--- src/rtl/branch_hazard_sequencer_if.sv ---
// branch_hazard_sequencer_if: ID-stage hazard inputs and pipeline control outputs
interface branch_hazard_sequencer_if #(parameter int REG_BITS = 3);
  logic [REG_BITS-1:0] IFID_rs1, IFID_rs2, IDEX_rd, EXMEM_rd;
  logic IFID_useRs2, branchInstr, comparatorOut;
  logic IDEX_regWrite, IDEX_memRead, EXMEM_memRead;
  logic pcWrite, IFID_write, IFID_flush, IDEX_bubble, branchPcSrc, stallActive;
  modport master (
    output IFID_rs1, IFID_rs2, IFID_useRs2, branchInstr, comparatorOut,
           IDEX_rd, IDEX_regWrite, IDEX_memRead, EXMEM_rd, EXMEM_memRead,
    input  pcWrite, IFID_write, IFID_flush, IDEX_bubble, branchPcSrc, stallActive
  );
  modport slave (
    input  IFID_rs1, IFID_rs2, IFID_useRs2, branchInstr, comparatorOut,
           IDEX_rd, IDEX_regWrite, IDEX_memRead, EXMEM_rd, EXMEM_memRead,
    output pcWrite, IFID_write, IFID_flush, IDEX_bubble, branchPcSrc, stallActive
  );
endinterface

--- src/rtl/branch_hazard_sequencer.sv ---
// branch_hazard_sequencer: load-use / branch-operand stall and branch redirect control
// Optional BRANCH_STATS_EN adds saturating taken/branch/stall counters.
module branch_hazard_sequencer #(
  parameter int REG_BITS = 3,
  parameter int CNT_BITS = 8
) (
  input  logic clk,
  input  logic reset_n,
  branch_hazard_sequencer_if.slave io
`ifdef BRANCH_STATS_EN
  ,
  output logic [CNT_BITS-1:0] branchTakenCnt,
  output logic [CNT_BITS-1:0] branchCnt,
  output logic [CNT_BITS-1:0] stallCnt
`endif
);
  typedef enum logic {RUN, STALL} state_t;
  state_t state_q, state_d;
  logic [1:0] left_q, left_d;
  logic m_ex, m_mem, stall, redirect, resolved;
  logic [1:0] n;
  if (REG_BITS < 1 || CNT_BITS < 1) begin : g_param_check
    $error("branch_hazard_sequencer: REG_BITS and CNT_BITS must be positive");
  end
  always_comb begin
    m_ex = (io.IDEX_rd != REG_BITS'(0)) &&
           (io.IFID_rs1 == io.IDEX_rd || (io.IFID_useRs2 && io.IFID_rs2 == io.IDEX_rd));
    m_mem = (io.EXMEM_rd != REG_BITS'(0)) &&
            (io.IFID_rs1 == io.EXMEM_rd || (io.IFID_useRs2 && io.IFID_rs2 == io.EXMEM_rd));
    n = io.branchInstr ?
          ((m_ex && io.IDEX_memRead) ? 2'd2 :
           ((m_ex && io.IDEX_regWrite) || (m_mem && io.EXMEM_memRead)) ? 2'd1 : 2'd0) :
          (m_ex && io.IDEX_memRead) ? 2'd1 : 2'd0;
    stall = state_q == STALL || n != 2'd0;
    resolved = state_q == RUN && n == 2'd0 && io.branchInstr;
    redirect = resolved && io.comparatorOut;
    state_d = state_q;
    left_d = left_q;
    if (state_q == RUN) begin
      state_d = n == 2'd2 ? STALL : RUN;
      left_d = n == 2'd2 ? 2'd1 : 2'd0;
    end else begin
      left_d = left_q == 2'd0 ? 2'd0 : left_q - 2'd1;
      state_d = left_q <= 2'd1 ? RUN : STALL;
    end
  end
  // While reset is held the pipeline must free-run regardless of hazard inputs.
  assign io.pcWrite     = !reset_n || !stall;
  assign io.IFID_write  = !reset_n || !stall;
  assign io.IDEX_bubble = reset_n && stall;
  assign io.IFID_flush  = reset_n && redirect;
  assign io.branchPcSrc = reset_n && redirect;
  assign io.stallActive = state_q == STALL;
  always_ff @(posedge clk or negedge reset_n)
    if (!reset_n) begin
      state_q <= RUN;
      left_q <= 2'd0;
    end else begin
      state_q <= state_d;
      left_q <= left_d;
    end
`ifdef BRANCH_STATS_EN
  logic [CNT_BITS-1:0] taken_q, taken_d, br_q, br_d, stall_cnt_q, stall_cnt_d;
  always_comb begin
    taken_d = taken_q + CNT_BITS'(io.IFID_flush && !(&taken_q));
    br_d = br_q + CNT_BITS'(resolved && !(&br_q));
    stall_cnt_d = stall_cnt_q + CNT_BITS'(io.IDEX_bubble && !(&stall_cnt_q));
  end
  always_ff @(posedge clk or negedge reset_n)
    if (!reset_n) begin
      taken_q <= '0;
      br_q <= '0;
      stall_cnt_q <= '0;
    end else begin
      taken_q <= taken_d;
      br_q <= br_d;
      stall_cnt_q <= stall_cnt_d;
    end
  assign branchTakenCnt = taken_q;
  assign branchCnt = br_q;
  assign stallCnt = stall_cnt_q;
`endif
endmodule

--- src/flat_wrapper.sv ---
// flat-port wrapper written by rule: the top's interface ports become plain ports
module branch_hazard_sequencer_flat 
#(
  parameter int REG_BITS = 3,
  parameter int CNT_BITS = 8
)
  (clk, reset_n, io_IFID_rs1, io_IFID_rs2, io_IFID_useRs2, io_branchInstr, io_comparatorOut, io_IDEX_rd, io_IDEX_regWrite, io_IDEX_memRead, io_EXMEM_rd, io_EXMEM_memRead, io_pcWrite, io_IFID_write, io_IFID_flush, io_IDEX_bubble, io_branchPcSrc, io_stallActive);
  branch_hazard_sequencer_if #(.REG_BITS(REG_BITS)) io_i ();
  input  logic clk;
  input  logic reset_n;
  input wire logic [$bits(io_i.IFID_rs1)-1:0] io_IFID_rs1;
  input wire logic [$bits(io_i.IFID_rs2)-1:0] io_IFID_rs2;
  input wire logic [$bits(io_i.IFID_useRs2)-1:0] io_IFID_useRs2;
  input wire logic [$bits(io_i.branchInstr)-1:0] io_branchInstr;
  input wire logic [$bits(io_i.comparatorOut)-1:0] io_comparatorOut;
  input wire logic [$bits(io_i.IDEX_rd)-1:0] io_IDEX_rd;
  input wire logic [$bits(io_i.IDEX_regWrite)-1:0] io_IDEX_regWrite;
  input wire logic [$bits(io_i.IDEX_memRead)-1:0] io_IDEX_memRead;
  input wire logic [$bits(io_i.EXMEM_rd)-1:0] io_EXMEM_rd;
  input wire logic [$bits(io_i.EXMEM_memRead)-1:0] io_EXMEM_memRead;
  output wire logic [$bits(io_i.pcWrite)-1:0] io_pcWrite;
  output wire logic [$bits(io_i.IFID_write)-1:0] io_IFID_write;
  output wire logic [$bits(io_i.IFID_flush)-1:0] io_IFID_flush;
  output wire logic [$bits(io_i.IDEX_bubble)-1:0] io_IDEX_bubble;
  output wire logic [$bits(io_i.branchPcSrc)-1:0] io_branchPcSrc;
  output wire logic [$bits(io_i.stallActive)-1:0] io_stallActive;
  assign io_i.IFID_rs1 = io_IFID_rs1;
  assign io_i.IFID_rs2 = io_IFID_rs2;
  assign io_i.IFID_useRs2 = io_IFID_useRs2;
  assign io_i.branchInstr = io_branchInstr;
  assign io_i.comparatorOut = io_comparatorOut;
  assign io_i.IDEX_rd = io_IDEX_rd;
  assign io_i.IDEX_regWrite = io_IDEX_regWrite;
  assign io_i.IDEX_memRead = io_IDEX_memRead;
  assign io_i.EXMEM_rd = io_EXMEM_rd;
  assign io_i.EXMEM_memRead = io_EXMEM_memRead;
  assign io_pcWrite = io_i.pcWrite;
  assign io_IFID_write = io_i.IFID_write;
  assign io_IFID_flush = io_i.IFID_flush;
  assign io_IDEX_bubble = io_i.IDEX_bubble;
  assign io_branchPcSrc = io_i.branchPcSrc;
  assign io_stallActive = io_i.stallActive;
  branch_hazard_sequencer #(.REG_BITS(REG_BITS), .CNT_BITS(CNT_BITS)) u_core (.clk(clk), .reset_n(reset_n), .io(io_i));
endmodule
--- config.mk ---
export PLATFORM = ihp-sg13g2
export DESIGN_NAME = branch_hazard_sequencer_flat
export DESIGN_NICKNAME = d
export VERILOG_FILES = /design/src/rtl/branch_hazard_sequencer_if.sv /design/src/rtl/branch_hazard_sequencer.sv /design/src/flat_wrapper.sv
export SDC_FILE = /design/constraint.sdc
export NUM_CORES = 1
export LEC_CHECK = 0
export ABC_AREA = 1
export BUFFER_PORTS_ARGS = -buffer_cell sg13g2_buf_2
export CORE_AREA = 22 22 85 88
export DETAILED_ROUTE_END_ITERATION = 6
export DIE_AREA = 0 0 107 110
export GPL_TIMING_DRIVEN = 0
export PLACE_DENSITY = 0.32
export SYNTH_ARGS = -nofsm -noshare
export SYNTH_HDL_FRONTEND = slang
export SYNTH_SLANG_ARGS = --single-unit
--- constraint.sdc ---
create_clock -name clk -period 1.9 [get_ports clk]
set_input_delay 0.38 -clock clk [delete_from_list [all_inputs] [get_ports clk]]
set_output_delay 0.38 -clock clk [all_outputs]
set_load 0.01 [all_outputs]
==> run summary, run 1 <==
Final slew viol count: 0
Post-synthesis sequential area ratio: 0.2432
Max-fanout violation count: 0
Sequential Power Share: 0.449
Final worst-path setup slack: 0.3251 ns
Pwr Density: 226.9 nW/µm²
Worst setup path category: in2out
Run status: completed
Reg2Reg Setup Slack: 1.36 ns
Critical path arrival: 1.19 ns
# port buffers: 25
Total number of vias: 349
First-pass GRT wire length: 2.764 mm
Fmax: 635.0 MHz
Routed WL per cell: 22.66 µm
Post-route cell area: 863.7 µm²
TNS Setup: 0 ns
Int Pwr: 0.1500 mW
Crit Reg-Reg Endpoint: u_core.left_q[0]$_DFF_PN0_
WL Metal2: 1.089 mm
Final setup viols: 0
WP buf/inv: 3
RSZ-0062 raised after global routing: no
HP Class: reg2reg
Tcrit/Tclk final: 0.8289
Critical Path End Type: primary output
Root Buffer: buf_2
Syn_nets: 68
Synthesized instance count: 48
Depth of the worst register-to-register path: 2
Critical Path RT: 1.52 ns
Critical hold path startpoint: u_core.left_q[0]$_DFF_PN0_
Unique masters post-synth: 16
Dpl hpwl: 1.586 mm
Combinational group share of total power: 0.290
Critical Path Max Stage Delay: 0.10 ns
Fillers: 310
Metal4 Routed Length: 0 µm
Cts hold-fix bufs: 0
Initial Util: 0.1495
Endpoint, Worst Hold: u_core.left_q[1]$_DFF_PN0_
Commonest non-fill, non-tap cells in the layout: buf_2, nand2_1, xnor2_1, nor2_1, nand3_1
Storage element area: 147.0 µm²
Placed Area: 831.0 µm²
Delay-heaviest family, CP: simple AND/OR/NAND/NOR gates
Post-Syn Area: 604.2 µm²
Tmin final: 1.575 ns
Detailed Route Iter0 Violations: 3
Clock latency on the worst-skew pair: 0.13 ns
Net Sw Power: 0.04576 mW
Share of the synthesized area in the top cell type: 0.2432
TritonCTS buffer count: 3
Multi-input gate area: 431.8 µm²
Max FO, Critical Path: 3
Clock Sinks: 3
Core Box Area: 4041 µm²
Layout cell share with drive strength beyond 1: 0.4286
Antenna-violating nets left: 0
Overflow after GRT: 0
GP Congestion: 0.5019
Worst slew pin tran: 0.08754 ns
Drc violations: 0
Nets: 98
Slowest-stage cell, CP: xor2_1
Relative slew slack: 0.9651
Die H: 110 µm
Worst-path cell chain: buf_2 > xor2_1 > nor2_1 > nand2_1 > nand2_2 > nand2_2 > nor2b_2 > nor2_1 > nand2_1 > nor2_1 > buf_1 > buf_2
FF-to-FF Start: u_core.io.stallActive$_DFF_PN0_
Layout Skew: 0.002562 ns
Yosys Warn Count: 1
Yosys reg bits: 3
Initial antenna violation count: 0
Inst Count DP: 73
Max Root-Sink Buffers: 2
Leak: 199.3 nW
Final hold viol count: 0
DR pass1 iterations: 2
Clk pwr share: 0.262
TritonCTS clock tree: built
Vias in the first global route: 428
Die area: 11770 µm²
Clock-pin transition on the worst setup and hold timing paths: 0.03 ns
Area leader, netlist: dfrbpq_1
Max cap viols: 0
Switching share of power: 0.2335
Crit start category: primary input
# diodes: 0
Number of I/O pins: 26
Maximum vdd drop: 1.211 mV
Via-per-instance ratio: 4.532
Top cells by area, synth: dfrbpq_1, xnor2_1, nand2_1, xor2_1, nand3_1
Worst hold path stage count: 1
Setup WS pre-CTS: 0.3119 ns
Avg Inst Size Synth: 12.59 µm²
Crit path top cell by count: nor2_1
Commonest non-fill, non-tap cell in the layout: buf_2
Post-layout power: 0.1960 mW
Metal3 wire length: 655 µm
Die Span X: 107 µm
H-tree depth: 1
N_taps: 0
Rows: 17
Setup Buffers After CTS: 0
Syn-to-layout area delta: 42.94%
Post-CTS sizing: 0
Gr usage total: 0.02300
Non-filler instance count after layout: 77
Largest net degree at the start of global routing: 7
Post-Route WL: 1.745 mm
cell families after synthesis:
kind of cell / count (synthesis) / synth area share
simple gates: 27 / 0.3964
xor+xnor: 12 / 0.2883
buf+inv: 4 / 0.04204
flops: 3 / 0.2432
compound gates: 2 / 0.03003
area by class of cell:
class / instances / area share
Sequential cell: 3 / 0.1702
Buffer: 2 / 0.01681
Clock inverter: 1 / 0.006303
Clock buffer: 3 / 0.03151
Inverter: 2 / 0.01261
Timing Repair Buffer: 25 / 0.2626
Multi-Input combinational cell: 41 / 0.5000
cell usage after synthesis:
master / count
or3_2: 1
nand2_2: 3
o21ai_1: 1
nor2b_2: 1
nor2_1: 5
nand2_1: 8
a21oi_1: 1
buf_1: 2
nand3b_1: 1
nand3_1: 5
xor2_1: 4
dfrbpq_1: 3
nor2b_1: 2
xnor2_1: 8
inv_1: 2
nor3_1: 1
power groups by stage:
stage / clock network [mW] / logic, mW / registers (mW)
global route: 0.0568 / 0.0644 / 0.0880
global placement: 0 / 0.0575 / 0.0887
floorplan: 0 / 0.0286 / 0.0888
detailed placement: 0 / 0.0574 / 0.0888
CTS: 0.0531 / 0.0576 / 0.0880
finish: 0.0513 / 0.0568 / 0.0879
worst max path at each step:
stage | startpoint | endpoint | slack (ns) | cells after the start
after floorplan | io_IFID_rs2[1] | io_branchPcSrc | 0.50 | 10
after global placement | io_IDEX_rd[0] | io_pcWrite | 0.30 | 12
after detailed placement | io_IDEX_rd[1] | io_pcWrite | 0.31 | 12
after CTS | io_IDEX_rd[1] | io_pcWrite | 0.31 | 12
after global routing | io_IDEX_rd[1] | io_pcWrite | 0.19 | 12
final | io_IDEX_rd[1] | io_branchPcSrc | 0.33 | 12
flip-flops by register name, indices dropped and copies added, names as in the netlist:
name,flops
u_core.io.stallActive,1
u_core.left_q,2
per-stage QoR:
stage          hold WS (ns)    util
2_1_floorplan        0.2553       -
3_3_place_gp         0.2636  0.2057
3_5_place_dp         0.2627  0.2057
4_1_cts              0.2760  0.2137
5_1_grt              0.2855  0.2137
6_report             0.2723  0.2137
routing by layer:
metal   GRT usage  part of all wire  vias to the layer above
Metal3    0.03121              0.38                        0
Metal5          0                 0                        -
Metal4          0                 0                        0
Metal1          -                 -                      210
Metal2    0.06454              0.62                      139
(Power assumes the default switching activity.)
==> inputs of run 2 (changes only) <==
Settings changed: PLACE_DENSITY 0.32 to 0.33.
Clock period 1.9 ns to 1.27 ns, I/O delays scaled along.
==> run 2 against run 1 <==
Wire length up 3.7%. Hold slack better by 0.0025 ns. Largest cell class unchanged. Total power up 60%. Cell count down 1.3%. Count of clock-buffer cells in the layout unchanged. Critical path depth down 1. Clock power up 52%. Register-to-register slack worse by 0.63 ns. Global-route usage about the same. Highest routed layer unchanged. Core utilization up 3.0 points.
==> run summary, run 2 (synthesis gave the netlist of run 1 again) <==
HP Class: reg2reg (unchanged)
Setup WS pre-CTS: -0.08856 ns (was 0.3119 ns)
# diodes: 0 (unchanged)
Number of I/O pins: 26 (unchanged)
Final setup viols: 0 (unchanged)
Reg with most FFs: u_core.left_q (unchanged)
Largest net degree at the start of global routing: 7 (unchanged)
Non-filler instance count after layout: 76 (was 77)
Commonest non-fill, non-tap cell in the layout: buf_2 (unchanged)
Final worst-path setup slack: 0.01152 ns (was 0.3251 ns)
# port buffers: 25 (unchanged)
TritonCTS buffer count: 3 (unchanged)
Final hold viol count: 0 (unchanged)
Total number of vias: 355 (was 349)
N_taps: 0 (unchanged)
Clock-pin transition on the worst setup and hold timing paths: 0.03 ns (about the same)
Layout cell share with drive strength beyond 1: 0.5000 (was 0.4286)
Die H: 110 µm (unchanged)
Run status: completed (unchanged)
Detailed Route Iter0 Violations: 13 (was 3)
Post-layout power: 0.3133 mW (was 0.1960 mW)
Root Buffer: buf_2 (unchanged)
Routed WL per cell: 23.80 µm (was 22.66 µm)
Rows: 17 (unchanged)
Crit start category: primary input (unchanged)
Drc violations: 0 (unchanged)
Storage element area: 147.0 µm² (unchanged)
Vias in the first global route: 430 (was 428)
Clock Sinks: 3 (unchanged)
Depth of the worst register-to-register path: 2 (unchanged)
Leak: 194.7 nW (was 199.3 nW)
Multi-input gate area: 451.8 µm² (was 431.8 µm²)
GP Congestion: 0.4855 (was 0.5019)
Clock latency on the worst-skew pair: 0.13 ns (about the same)
Via-per-instance ratio: 4.671 (was 4.532)
Critical Path RT: 1.02 ns (was 1.52 ns)
Final slew viol count: 0 (unchanged)
Critical path arrival: 1.00 ns (was 1.19 ns)
Max cap viols: 0 (unchanged)
RSZ-0062 raised after global routing: yes (was no)
Die Span X: 107 µm (unchanged)
Critical Path End Type: primary output (unchanged)
Initial Util: 0.1495 (unchanged)
Layout Skew: 0.002666 ns (was 0.002562 ns)
Tmin final: 1.258 ns
First-pass GRT wire length: 2.800 mm (was 2.764 mm)
Fmax: 794.6 MHz
Worst slew pin tran: 0.09160 ns (was 0.08754 ns)
Relative slew slack: 0.9635 (was 0.9651)
Post-Route WL: 1.809 mm (was 1.745 mm)
Initial antenna violation count: 0 (unchanged)
Worst setup path category: in2out (unchanged)
Syn-to-layout area delta: 63.06% (was 42.94%)
Antenna-violating nets left: 0 (unchanged)
Placed Area: 831.0 µm² (unchanged)
Overflow after GRT: 0 (unchanged)
Max-fanout violation count: 0 (unchanged)
Die area: 11770 µm² (unchanged)
Fillers: 310 (unchanged)
Nets: 97 (was 98)
Pwr Density: 318.0 nW/µm² (was 226.9 nW/µm²)
Inst Count DP: 73 (unchanged)
Max reg flops: 2 (unchanged)
Tcrit/Tclk final: 0.9909
Post-route cell area: 985.2 µm² (was 863.7 µm²)
DR pass1 iterations: 4 (was 2)
Dpl hpwl: 1.617 mm (was 1.586 mm)
H-tree depth: 1 (unchanged)
Commonest non-fill, non-tap cells in the layout: buf_2, xnor2_1, nand2_1 (was buf_2, nand2_1, xnor2_1, nor2_1, nand3_1)
Max Root-Sink Buffers: 2 (unchanged)
Core Box Area: 4041 µm² (unchanged)
Maximum vdd drop: 1.303 mV (was 1.211 mV)
TritonCTS clock tree: built (unchanged)
Gr usage total: 0.02345 (was 0.02300)
Worst hold path stage count: 1 (unchanged)
Max FO, Critical Path: 2 (was 3)
TNS Setup: 0 ns (unchanged)
Cts hold-fix bufs: 0 (unchanged)
run 2: cell types whose count changed in the layout (fill, tap and decap cells not counted), sizes merged:
cell / change
buf: -1
run 2: critical path: stages:
cell,delay (ns)
buf_16,0.06
xor2_1,0.09
nor2_1,0.06
nand2_1,0.07
nand2_2,0.04
nand3_1,0.09
nand2_1,0.06
nand2_2,0.05
buf_1,0.08
a21oi_2,0.05
buf_2,0.09
run 2: repair_timing:
action | in CTS | in global routing
setup endpoints to repair | 4 | 5
setup buffers | 1 | 0
pin swaps | 8 | 5
gates resized for setup | 11 | 1
run 2: through the flow:
stage,utilization,hold slack (ns)
after floorplan,-,0.2553
after global routing,0.2438,0.2827
final,0.2438,0.2748
after global placement,0.2057,0.2634
after detailed placement,0.2057,0.2646
after CTS,0.2425,0.2742
run 2: layer usage:
metal | track usage | share of wire | vias to the layer above | wire length (µm)
Metal1 | - | - | 208 | -
Metal5 | 0 | 0 | - | 0
Metal3 | 0.02962 | 0.34 | 0 | 610
Metal2 | 0.06863 | 0.66 | 147 | 1199
Metal4 | 0 | 0 | 0 | 0
run 2: final cells by class:
cell class	count	area share
Sequential cell	3	0.1492
Timing Repair Buffer	26	0.3481
Clock buffer	3	0.02762
Inverter	2	0.01105
Multi-Input combinational cell	41	0.4586
Clock inverter	1	0.005525
run 2: path summary, 6_finish.rpt:
check                      slack (ns)                             from                         endpoint
max in group asynchronous        0.91                          reset_n  u_core.io.stallActive$_DFF_PN0_
min in group asynchronous        0.34                          reset_n       u_core.left_q[1]$_DFF_PN0_
setup reg to reg                 0.73  u_core.io.stallActive$_DFF_PN0_       u_core.left_q[0]$_DFF_PN0_
setup / recovery                 0.01                   io_IFID_rs2[0]                   io_IDEX_bubble
hold reg to reg                  0.27       u_core.left_q[0]$_DFF_PN0_       u_core.left_q[1]$_DFF_PN0_
hold / removal                   0.27       u_core.left_q[0]$_DFF_PN0_       u_core.left_q[1]$_DFF_PN0_
run 2: where the power goes:
part           switching (mW)  total [mW]  internal (mW)
Sequential           0.000983       0.132          0.131
Clock                  0.0294      0.0779         0.0483
Combinational          0.0417       0.104         0.0621
==> inputs of run 3 (changes only) <==
--- a/constraint.sdc
+++ b/constraint.sdc
@@ -3,2 +3,2 @@
 set_output_delay 0.254 -clock clk [all_outputs]
-set_load 0.01 [all_outputs]
+set_load 0.005 [all_outputs]
==> run 3 against run 2 <==
Clock power about the same. First-iteration DRC count rose to 2.5 times the previous value. Non-clock buffer count increased by 1. Worst setup slack got worse by 0.0017 ns. Via count is 1.1% higher. Flip-flop and latch count unchanged. Global-route usage barely moved. Die area unchanged.
==> run summary, run 3 (synthesis gave the netlist of run 1 again) <==
TritonCTS buffer count: 3 (unchanged)
WL Metal2: 1.155 mm (was 1.199 mm)
Depth of the worst register-to-register path: 2 (unchanged)
RSZ-0062 raised after global routing: yes (unchanged)
Via-per-instance ratio: 4.662 (was 4.671)
Tcrit/Tclk final: 0.9922 (was 0.9909)
Max layer used: Metal3 (unchanged)
Placed Area: 831.0 µm² (unchanged)
Detailed Route Iter0 Violations: 33 (was 13)
Layout Skew: 0.002666 ns (unchanged)
Largest net degree at the start of global routing: 7 (unchanged)
Clock latency on the worst-skew pair: 0.13 ns (about the same)
Clock Sinks: 3 (unchanged)
Worst setup path category: in2out (unchanged)
Total number of vias: 359 (was 355)
Worst hold path stage count: 1 (unchanged)
Leak: 194.3 nW (was 194.7 nW)
Maximum vdd drop: 1.201 mV (was 1.303 mV)
Post-route cell area: 987.0 µm² (was 985.2 µm²)
Pwr Density: 314.7 nW/µm² (was 318.0 nW/µm²)
Crit path top cell by count: nand2_2
GP Congestion: 0.4855 (unchanged)
Number of I/O pins: 26 (unchanged)
Max-fanout violation count: 0 (unchanged)
Metal4 Routed Length: 0 µm (unchanged)
Critical Path Max Stage Delay: 0.09 ns (about the same)
Relative slew slack: 0.9635 (unchanged)
Critical path arrival: 1.01 ns (was 1.00 ns)
Post-layout power: 0.3106 mW (was 0.3133 mW)
Root Buffer: buf_2 (unchanged)
Worst slew pin tran: 0.09160 ns (about the same)
Worst-path cell chain: buf_16 > xor2_1 > nor2_1 > nand2_1 > nand2_2 > nand3_1 > nand2_1 > nand2_2 > nand2_2 > nor2_2 > buf_1 > buf_2 (was buf_16 > xor2_1 > nor2_1 > nand2_1 > nand2_2 > nand3_1 > nand2_1 > nand2_2 > buf_1 > a21oi_2 > buf_2)
Final slew viol count: 0 (unchanged)
Die H: 110 µm (unchanged)
Rows: 17 (unchanged)
Critical Path End Type: primary output (unchanged)
Minimum hold slack: 0.2748 ns (unchanged)
Commonest non-fill, non-tap cell in the layout: buf_2 (unchanged)
HP Class: reg2reg (unchanged)
Metal3 wire length: 608 µm (was 610 µm)
Drc violations: 0 (unchanged)
Initial Util: 0.1495 (unchanged)
Vias in the first global route: 440 (was 430)
Max cap viols: 0 (unchanged)
Syn-to-layout area delta: 63.36% (was 63.06%)
Final hold viol count: 0 (unchanged)
Die area: 11770 µm² (unchanged)
CP Depth: 12 (was 11)
Die Span X: 107 µm (unchanged)
Reg with most FFs: u_core.left_q (unchanged)
Final setup viols: 0 (unchanged)
Nets: 98 (was 97)
Initial antenna violation count: 0 (unchanged)
Overflow after GRT: 0 (unchanged)
Critical Path RT: 1.02 ns (about the same)
Commonest non-fill, non-tap cells in the layout: buf_2, xnor2_1, nand2_1 (unchanged)
TritonCTS clock tree: built (unchanged)
Post-Route WL: 1.764 mm (was 1.809 mm)
# diodes: 0 (unchanged)
Max reg flops: 2 (unchanged)
Antenna-violating nets left: 0 (unchanged)
DR pass1 iterations: 4 (unchanged)
# port buffers: 25 (unchanged)
Delay-heaviest family, CP: simple AND/OR/NAND/NOR gates (unchanged)
Slowest-stage cell, CP: xor2_1 (unchanged)
Clock-pin transition on the worst setup and hold timing paths: 0.03 ns (about the same)
Dpl hpwl: 1.617 mm (unchanged)
Max Root-Sink Buffers: 2 (unchanged)
Max FO, Critical Path: 3 (was 2)
Routed WL per cell: 22.91 µm (was 23.80 µm)
Tmin final: 1.260 ns (was 1.258 ns)
Final Core Density: 0.2443 (was 0.2438)
Core Box Area: 4041 µm² (unchanged)
Gr usage total: 0.02327 (was 0.02345)
H-tree depth: 1 (unchanged)
Layout cell share with drive strength beyond 1: 0.4805 (was 0.5000)
Fillers: 308 (was 310)
Crit start category: primary input (unchanged)
N_taps: 0 (unchanged)
Fmax: 793.6 MHz (was 794.6 MHz)
WP buf/inv: 3 (unchanged)
First-pass GRT wire length: 2.800 mm (unchanged)
Run status: completed (unchanged)
## run 3: cell count changes in the layout (fill, tap and decap cells not counted)
cell     previous run  this run
buf_1               1         2
a21oi_1             0         1
a21oi_2             1         0
## run 3: repair_timing
action / 4_1_cts / 5_1_grt
gates resized for setup: 11 / 0
hold buffers: 0 / 0
setup buffers: 1 / 0
endpoints found under the setup margin: 4 / 5
pin swaps: 5 / 4
## run 3: cell type report
cell class	instances	area (µm²)	area share
repair buffers	26	342.9	0.3474
clock inverters	1	5.443	0.005515
inverters	2	10.89	0.01103
clock buffers	3	27.22	0.02757
flip-flops and latches	3	147.0	0.1489
plain buffers	1	7.258	0.007353
multi-input cells	41	446.3	0.4522
## run 3: path summary, 6_finish.rpt
| path | start | end | slack [ns] |
|---|---|---|---|
| setup / recovery | io_IDEX_rd[0] | io_branchPcSrc | 0.01 |
| hold / removal | u_core.left_q[0]$_DFF_PN0_ | u_core.left_q[1]$_DFF_PN0_ | 0.27 |
| setup reg to reg | u_core.io.stallActive$_DFF_PN0_ | u_core.left_q[0]$_DFF_PN0_ | 0.73 |
| hold reg to reg | u_core.left_q[0]$_DFF_PN0_ | u_core.left_q[1]$_DFF_PN0_ | 0.27 |
| max in group asynchronous | reset_n | u_core.io.stallActive$_DFF_PN0_ | 0.91 |
| min in group asynchronous | reset_n | u_core.left_q[1]$_DFF_PN0_ | 0.34 |
## run 3: layer usage
metal	global-route usage	up-vias
Metal1	-	210
Metal2	0.06740	149
Metal3	0.02994	0
Metal4	0	0
Metal5	0	-
## run 3: where the power goes
group / switching (mW) / total [mW] / internal (mW)
Sequential: 0.000983 / 0.132 / 0.131
Combinational: 0.0389 / 0.101 / 0.0621
Clock: 0.0294 / 0.0779 / 0.0483
Total: 0.0693 / 0.311 / 0.241
## run 3: worst register-to-register path: cells and delay by family (launching register included)
kind / cells / stage delay [ns]
AOI/OAI and AO/OA: 1 / 0.10
DFF: 1 / 0.21
and+or+nand+nor: 1 / 0.10
## run 3: per-stage QoR
stage               cells  setup WS [ns]  setup TNS [ns]
floorplan              48         0.1763               0
global placement       73       -0.07498         -0.1505
detailed placement     73       -0.08172         -0.1592
CTS                    77       -0.02875        -0.05656
global route           77        -0.1020         -0.3641
finish                 77       0.009848               0
